<file path="config.mk">
export PLATFORM = asap7
export DESIGN_NAME = uart_tx_arbiter_flat
export DESIGN_NICKNAME = d
export VERILOG_FILES = /design/src/rtl/uart_tx_arbiter_if.sv /design/src/rtl/uart_tx_arbiter.sv /design/src/flat_wrapper.sv
export SDC_FILE = /design/constraint.sdc
export NUM_CORES = 1
export LEC_CHECK = 0
export BUFFER_PORTS_ARGS = -buffer_cell BUFx2_ASAP7_75t_R
export CORE_ASPECT_RATIO = 2
export CORE_MARGIN = 1.2
export CORE_UTILIZATION = 35
export CORNER = TC
export CTS_CLUSTER_DIAMETER = 25
export DETAILED_ROUTE_END_ITERATION = 8
export SKIP_CTS_REPAIR_TIMING = 1
export SYNTH_ARGS = -nofsm -noshare
export SYNTH_HDL_FRONTEND = slang
export SYNTH_SLANG_ARGS = --single-unit
</file>
<file path="constraint.sdc">
# times in ps, capacitances in fF
create_clock -name clk -period 600 [get_ports clk]
set_clock_uncertainty 10 [all_clocks]
set_input_delay 120 -clock clk [delete_from_list [all_inputs] [get_ports clk]]
set_output_delay 120 -clock clk [all_outputs]
set_load 2 [all_outputs]
</file>
<file path="src/rtl/uart_tx_arbiter_if.sv">
// Requester/transmitter bundle for uart_tx_arbiter; NUM_REQ must match the arbiter instance.
interface uart_tx_arbiter_if #(
    parameter int NUM_REQ = 4
);
    localparam int IDW = $clog2(NUM_REQ);

    logic [NUM_REQ-1:0]   req;
    logic [8*NUM_REQ-1:0] req_data;
    logic [NUM_REQ-1:0]   gnt;
    logic                 uart_start;
    logic [7:0]           uart_data;
    logic                 uart_tx_active;
    logic                 uart_done_tx;
    logic                 busy;
    logic [IDW-1:0]       grant_id;
    logic                 timeout_err;

    modport master (
        output req, req_data, uart_tx_active, uart_done_tx,
        input  gnt, uart_start, uart_data, busy, grant_id, timeout_err
    );

    modport slave (
        input  req, req_data, uart_tx_active, uart_done_tx,
        output gnt, uart_start, uart_data, busy, grant_id, timeout_err
    );
endinterface

</file>
<file path="src/rtl/uart_tx_arbiter.sv">
// Round-robin arbiter feeding one byte at a time from NUM_REQ requesters into a UART transmitter.
// Optional per-byte watchdog enabled by defining UART_ARB_TIMEOUT_EN.
module uart_tx_arbiter #(
    parameter int NUM_REQ        = 4,
    parameter int TIMEOUT_CYCLES = 65536
) (
    input logic              clk,
    input logic              rst,
    uart_tx_arbiter_if.slave bus
);
    localparam int IDW = $clog2(NUM_REQ);
    localparam int CW  = IDW + 1;

    typedef enum logic [2:0] {
        IDLE,
        LOAD,
        START,
        WAIT_ACT,
        WAIT_DONE
    } state_t;

    state_t           state_q, state_d;
    logic [IDW-1:0]   last_grant;
    logic [IDW-1:0]   grant_id_q;
    logic [IDW-1:0]   winner;
    logic [7:0]       data_q;
    logic [CW-1:0]    cand;
    logic             found;
    logic             any_req;
    logic             to_hit;
    logic             timeout_err_q;
    logic [NUM_REQ-1:0] gnt_d;
    logic             start_d;
    logic             busy_d;

    assign any_req = |bus.req;

    // Scan from last_grant+1 upward; one conditional subtract keeps the wrap modulo NUM_REQ.
    always_comb begin
        winner = '0;
        found  = 1'b0;
        cand   = '0;
        for (int unsigned k = 0; k < NUM_REQ; k++) begin
            cand = CW'(last_grant) + CW'(k + 1);
            if (cand >= CW'(NUM_REQ)) begin
                cand = cand - CW'(NUM_REQ);
            end
            if (!found && bus.req[cand[IDW-1:0]]) begin
                winner = cand[IDW-1:0];
                found  = 1'b1;
            end
        end
    end

    always_comb begin
        state_d = state_q;
        case (state_q)
            IDLE:      if (any_req) state_d = LOAD;
            LOAD:      state_d = START;
            START:     state_d = WAIT_ACT;
            WAIT_ACT: begin
                if (bus.uart_done_tx || to_hit) begin
                    state_d = IDLE;
                end else if (bus.uart_tx_active) begin
                    state_d = WAIT_DONE;
                end
            end
            WAIT_DONE: if (bus.uart_done_tx || to_hit) state_d = IDLE;
            default:   state_d = IDLE;
        endcase
    end

    always_comb begin
        gnt_d   = '0;
        start_d = 1'b0;
        busy_d  = (state_q != IDLE);
        if (state_q == LOAD) begin
            gnt_d[grant_id_q] = 1'b1;
        end
        if (state_q == START) begin
            start_d = 1'b1;
        end
    end

    // Winner's byte and index are captured on the IDLE->LOAD edge so they are already valid while gnt is high.
    always_ff @(posedge clk or negedge rst) begin
        if (!rst) begin
            state_q    <= IDLE;
            last_grant <= IDW'(NUM_REQ - 1);
            grant_id_q <= '0;
            data_q     <= '0;
        end else begin
            state_q <= state_d;
            if (state_q == IDLE && any_req) begin
                last_grant <= winner;
                grant_id_q <= winner;
                data_q     <= bus.req_data[8*winner +: 8];
            end
        end
    end

`ifdef UART_ARB_TIMEOUT_EN
    localparam int TW = $clog2(TIMEOUT_CYCLES + 1);

    logic [TW-1:0] to_cnt;
    logic          in_wait;

    assign in_wait = (state_q == WAIT_ACT) || (state_q == WAIT_DONE);
    assign to_hit  = in_wait && (to_cnt == TW'(TIMEOUT_CYCLES - 1));

    always_ff @(posedge clk or negedge rst) begin
        if (!rst) begin
            to_cnt        <= '0;
            timeout_err_q <= 1'b0;
        end else if (state_q == START) begin
            to_cnt <= '0;
        end else if (in_wait && !bus.uart_done_tx) begin
            if (to_hit) begin
                timeout_err_q <= 1'b1;
            end else begin
                to_cnt <= to_cnt + TW'(1);
            end
        end
    end
`else
    assign to_hit        = 1'b0;
    assign timeout_err_q = 1'b0;
`endif

    assign bus.gnt         = gnt_d;
    assign bus.uart_start  = start_d;
    assign bus.uart_data   = data_q;
    assign bus.busy        = busy_d;
    assign bus.grant_id    = grant_id_q;
    assign bus.timeout_err = timeout_err_q;
endmodule

</file>
<file path="src/flat_wrapper.sv">
// flat-port wrapper written by rule: the top's interface ports become plain ports
module uart_tx_arbiter_flat 
#(
    parameter int NUM_REQ        = 4,
    parameter int TIMEOUT_CYCLES = 65536
)
  (clk, rst, bus_req, bus_req_data, bus_uart_tx_active, bus_uart_done_tx, bus_gnt, bus_uart_start, bus_uart_data, bus_busy, bus_grant_id, bus_timeout_err);
  uart_tx_arbiter_if #(.NUM_REQ(NUM_REQ)) bus_i ();
  input logic clk;
  input logic rst;
  input wire logic [$bits(bus_i.req)-1:0] bus_req;
  input wire logic [$bits(bus_i.req_data)-1:0] bus_req_data;
  input wire logic [$bits(bus_i.uart_tx_active)-1:0] bus_uart_tx_active;
  input wire logic [$bits(bus_i.uart_done_tx)-1:0] bus_uart_done_tx;
  output wire logic [$bits(bus_i.gnt)-1:0] bus_gnt;
  output wire logic [$bits(bus_i.uart_start)-1:0] bus_uart_start;
  output wire logic [$bits(bus_i.uart_data)-1:0] bus_uart_data;
  output wire logic [$bits(bus_i.busy)-1:0] bus_busy;
  output wire logic [$bits(bus_i.grant_id)-1:0] bus_grant_id;
  output wire logic [$bits(bus_i.timeout_err)-1:0] bus_timeout_err;
  assign bus_i.req = bus_req;
  assign bus_i.req_data = bus_req_data;
  assign bus_i.uart_tx_active = bus_uart_tx_active;
  assign bus_i.uart_done_tx = bus_uart_done_tx;
  assign bus_gnt = bus_i.gnt;
  assign bus_uart_start = bus_i.uart_start;
  assign bus_uart_data = bus_i.uart_data;
  assign bus_busy = bus_i.busy;
  assign bus_grant_id = bus_i.grant_id;
  assign bus_timeout_err = bus_i.timeout_err;
  uart_tx_arbiter #(.NUM_REQ(NUM_REQ), .TIMEOUT_CYCLES(TIMEOUT_CYCLES)) u_core (.clk(clk), .rst(rst), .bus(bus_i));
endmodule
</file>
==> results.yml <==
layout:
  multi_input_area_um2: 12.1
  fillers: 326
  drive_gt1_share_pct: 48.6
  area_growth_pct: 30.8
  ff_latch_area_um2: 5.69
  diodes: 0
  final_area_um2: 25.8
  finalNetCount: 253
logic_synthesis:
  synthXorXnorAreaFrac_pct: 0
  syn_area_um2: 19.7
  synth_top_area_share_pct: 28.8
  ys_seq_elements: 15
  yosys_warnings: 1
  synth_comb_area_leader: "compound AO/OA/AOI/OAI gates"
  synth-compound-area-share_pct: 42.4
  yosysTopAreaCell: "DFFASRHQNx1"
  synthAdderAreaFrac_pct: 0
  ys_seq_area_share_pct: 28.8
  yosys.cell_types.count: 29
  synth-simple-area-share_pct: 18.7
  syn_area_per_cell_um2: 0.133
  yosys-top-cells-area: "DFFASRHQNx1 (29%), OA211x2 (11%), OA31x2 (8.9%)"
  netlist_instances: 148
floorplanning:
  rows: 38
  num_io_pins: 57
  die_w_um: 7.71
  dieArea_um2: 100
  coreArea_um2: 53.7
  start_util_pct: 36.7
  die_y_um: 13.0
critical_path:
  critPathKind: "reg -> reg"
  rr_startpoint: "u_core.last_grant[1]"
  slowest_delay_ps: 104
  reg2regPathDepth: 5
  critPathMaxFanout: 17
  cp_cell_sequence: "INVx2 -> AOI221x1 -> OAI21x1 -> AO21x1 -> AO221x2"
  crit_arrival_ps: 395
  crit_required_ps: 615
  reg2reg_slack_ps: 220
  cp-endpoint: "u_core.bus.uart_data[3]"
  cp_slowest_cell: "DFFASRHQNx1"
  startpoint: "u_core.last_grant[1]"
  cp-start-kind: "flip-flop"
  r2r_end: "u_core.bus.uart_data[3]"
  end_kind: "flip-flop"
cts:
  cts_tree: "built"
  clk_path_buf_depth: 2
  root_buffer: "BUFx2"
  cts.sinks: 15
  cts_max_level: 1
  clk_latency_ps: 42
  cts_inserted_buffers: 3
  clk_pin_slew_ps: 26
min_path:
  min_path_type: "reg -> reg"
timing:
  hold_viol_final: 0
  fin_crit_ps: 380
  fmax_mhz: 2630
  tns_ps: 0
  rsz0062_at_grt: "false"
  slew_viol_final: 0
  holdWs_ps: 54.9
  relSlewSlack_pct: 50.0
  fin_ws_ps: 220
  tightest_slew_ps: 160
  finalSetupViolCount: 0
  fin_crit_sh_pct: 63.3
placement:
  placed_area_um2: 25.5
  place_ws_ps: 201
  place_hpwl_um: 387
  numPortBuffers: 55
  gp_congestion: 0.473
grt:
  grt_pass1_vias: 1620
  grt-ovfl-total: 0
  grt_util_all_layers_pct: 5.31
  grt_max_degree: 18
  grt.m4_usage_pct: 2.17
  m3_usage_pct: 11.3
  use_m2_pct: 10.0
  top_usage_layer: "M3"
  grt_pass1_wl_um: 706
route:
  drtIter0Drc: 33
  post_drt_via_cell_ratio: 5.82
  dr.pass1.iters: 3
  drc: 0
  wl_per_cell_um: 1.55
  vias: 1676
  antenna_left: 0
  routed_wirelength_um: 445
power:
  power_frac_clock_pct: 7.7
  ir_worst_vdd_uv: 3080
  p_comb_share_pct: 61.0
  seqPwrFrac_pct: 31.3
  p_sw_share_pct: 42.0
  p_int_uw: 117
  switchingPower_uw: 84.8
  p_leak_uw: 0.0168
  totalPowerFinal_uw: 202
  power_density_nw_per_um2: 7840
outcome:
  outcome: "complete, no violations"
job:
  drv_cap: 0
-- through the flow --
step	instances	utilization, %
4_1_cts	288	48.0
2_1_floorplan	162	-
3_5_place_dp	284	47.5
3_3_place_gp	284	47.5
6_report	288	48.0
5_1_grt	288	48.0
-- registers in the layout (all words and copies together) (netlist names) --
register              cells
u_core.bus.grant_id       2
u_core.state_q            3
u_core.bus.uart_data      8
u_core.last_grant         2
-- layout make-up --
type	count	area share, %
clock buffer	4	1.13
sequential	15	22.0
timing repair buffer	55	15.5
inverter	19	3.28
multi-input combinational	103	46.7
tie	16	2.71
tap	76	8.59
-- worst min path at each step --
stage / start / endpoint / slack [ps] / depth (start not counted)
after floorplan: u_core.bus.grant_id[0] / u_core.bus.grant_id[0] / 52 / 1
after global placement: u_core.bus.grant_id[0] / u_core.bus.grant_id[0] / 55 / 1
after detailed placement: u_core.bus.grant_id[0] / u_core.bus.grant_id[0] / 57 / 1
after CTS: u_core.bus.grant_id[0] / u_core.bus.grant_id[0] / 56 / 1
after global routing: u_core.bus.grant_id[0] / u_core.bus.grant_id[0] / 60 / 1
final: u_core.bus.grant_id[0] / u_core.bus.grant_id[0] / 55 / 1
-- cell families after synthesis --
group           Yosys count
buf+inv                  28
compound gates           63
flops                    15
simple gates             40
other cells               2
-- power groups by stage --
stage | clock network, µW | registers (µW) | logic (µW)
detailed placement | 0 | 64.2 | 125
global placement | 0 | 64.3 | 124
global route | 16.7 | 64.4 | 131
CTS | 15.8 | 63.3 | 125
floorplan | 0 | 58.2 | 109
finish | 15.6 | 63.2 | 123
-- routing by layer --
| metal | routed length, µm | part of all wire (%) |
|---|---|---|
| M7 | 0 | 0 |
| M6 | 0 | 0 |
| M5 | 25 | 5.6 |
| M4 | 45 | 10 |
| M3 | 225 | 51 |
| M2 | 149 | 33 |
-- synth_stat cells --
library cell	number
AO221x2	1
BUFx2	2
OA31x2	8
AND3x2	1
OR3x2	2
NOR2x1	5
DFFASRHQNx1	15
AOI21x1	2
AND3x1	16
AO21x1	11
OR2x2	1
BUFx3	2
TIEHIx1	1
OR4x1	1
NAND2x1	2
OAI21x1	1
INVx2	1
AOI221x1	2
AND2x2	8
NOR2x2	1
AO221x1	7
OA21x2	3
OA211x2	18
OR3x1	2
INVx1	18
TIELOx1	1
BUFx6f	5
NAND3x1	1
AO22x1	10
-- worst max-delay path: cells and delay by family, from the launching register on --
kind            cells  cell delay (ps)
buf+inv             1               43
compound gates      4              201
flops               1              104
-- cells in the final DEF, fill, tap and decap left out --
cell / netlist / layout
INVx2: 1 / 1
AO221x1: 7 / 7
OR4x1: 1 / 1
AO22x1: 10 / 10
AND2x2: 8 / 8
OR3x2: 2 / 2
OA21x2: 3 / 3
AOI21x1: 2 / 2
AO21x1: 11 / 11
AOI221x1: 2 / 2
AND3x1: 16 / 16
OR3x1: 2 / 2
NAND2x1: 2 / 2
OAI21x1: 1 / 1
OA211x2: 18 / 18
INVx1: 18 / 18
DFFASRHQNx1: 15 / 15
NAND3x1: 1 / 1
AO221x2: 1 / 1
NOR2x1: 5 / 5
OR2x2: 1 / 1
AND3x2: 1 / 1
OA31x2: 8 / 8
TIEHIx1: 1 / 15
TIELOx1: 1 / 1
NOR2x2: 1 / 1
BUFx2: 2 / 59
Note: power is estimated with default switching activity, not from simulation.
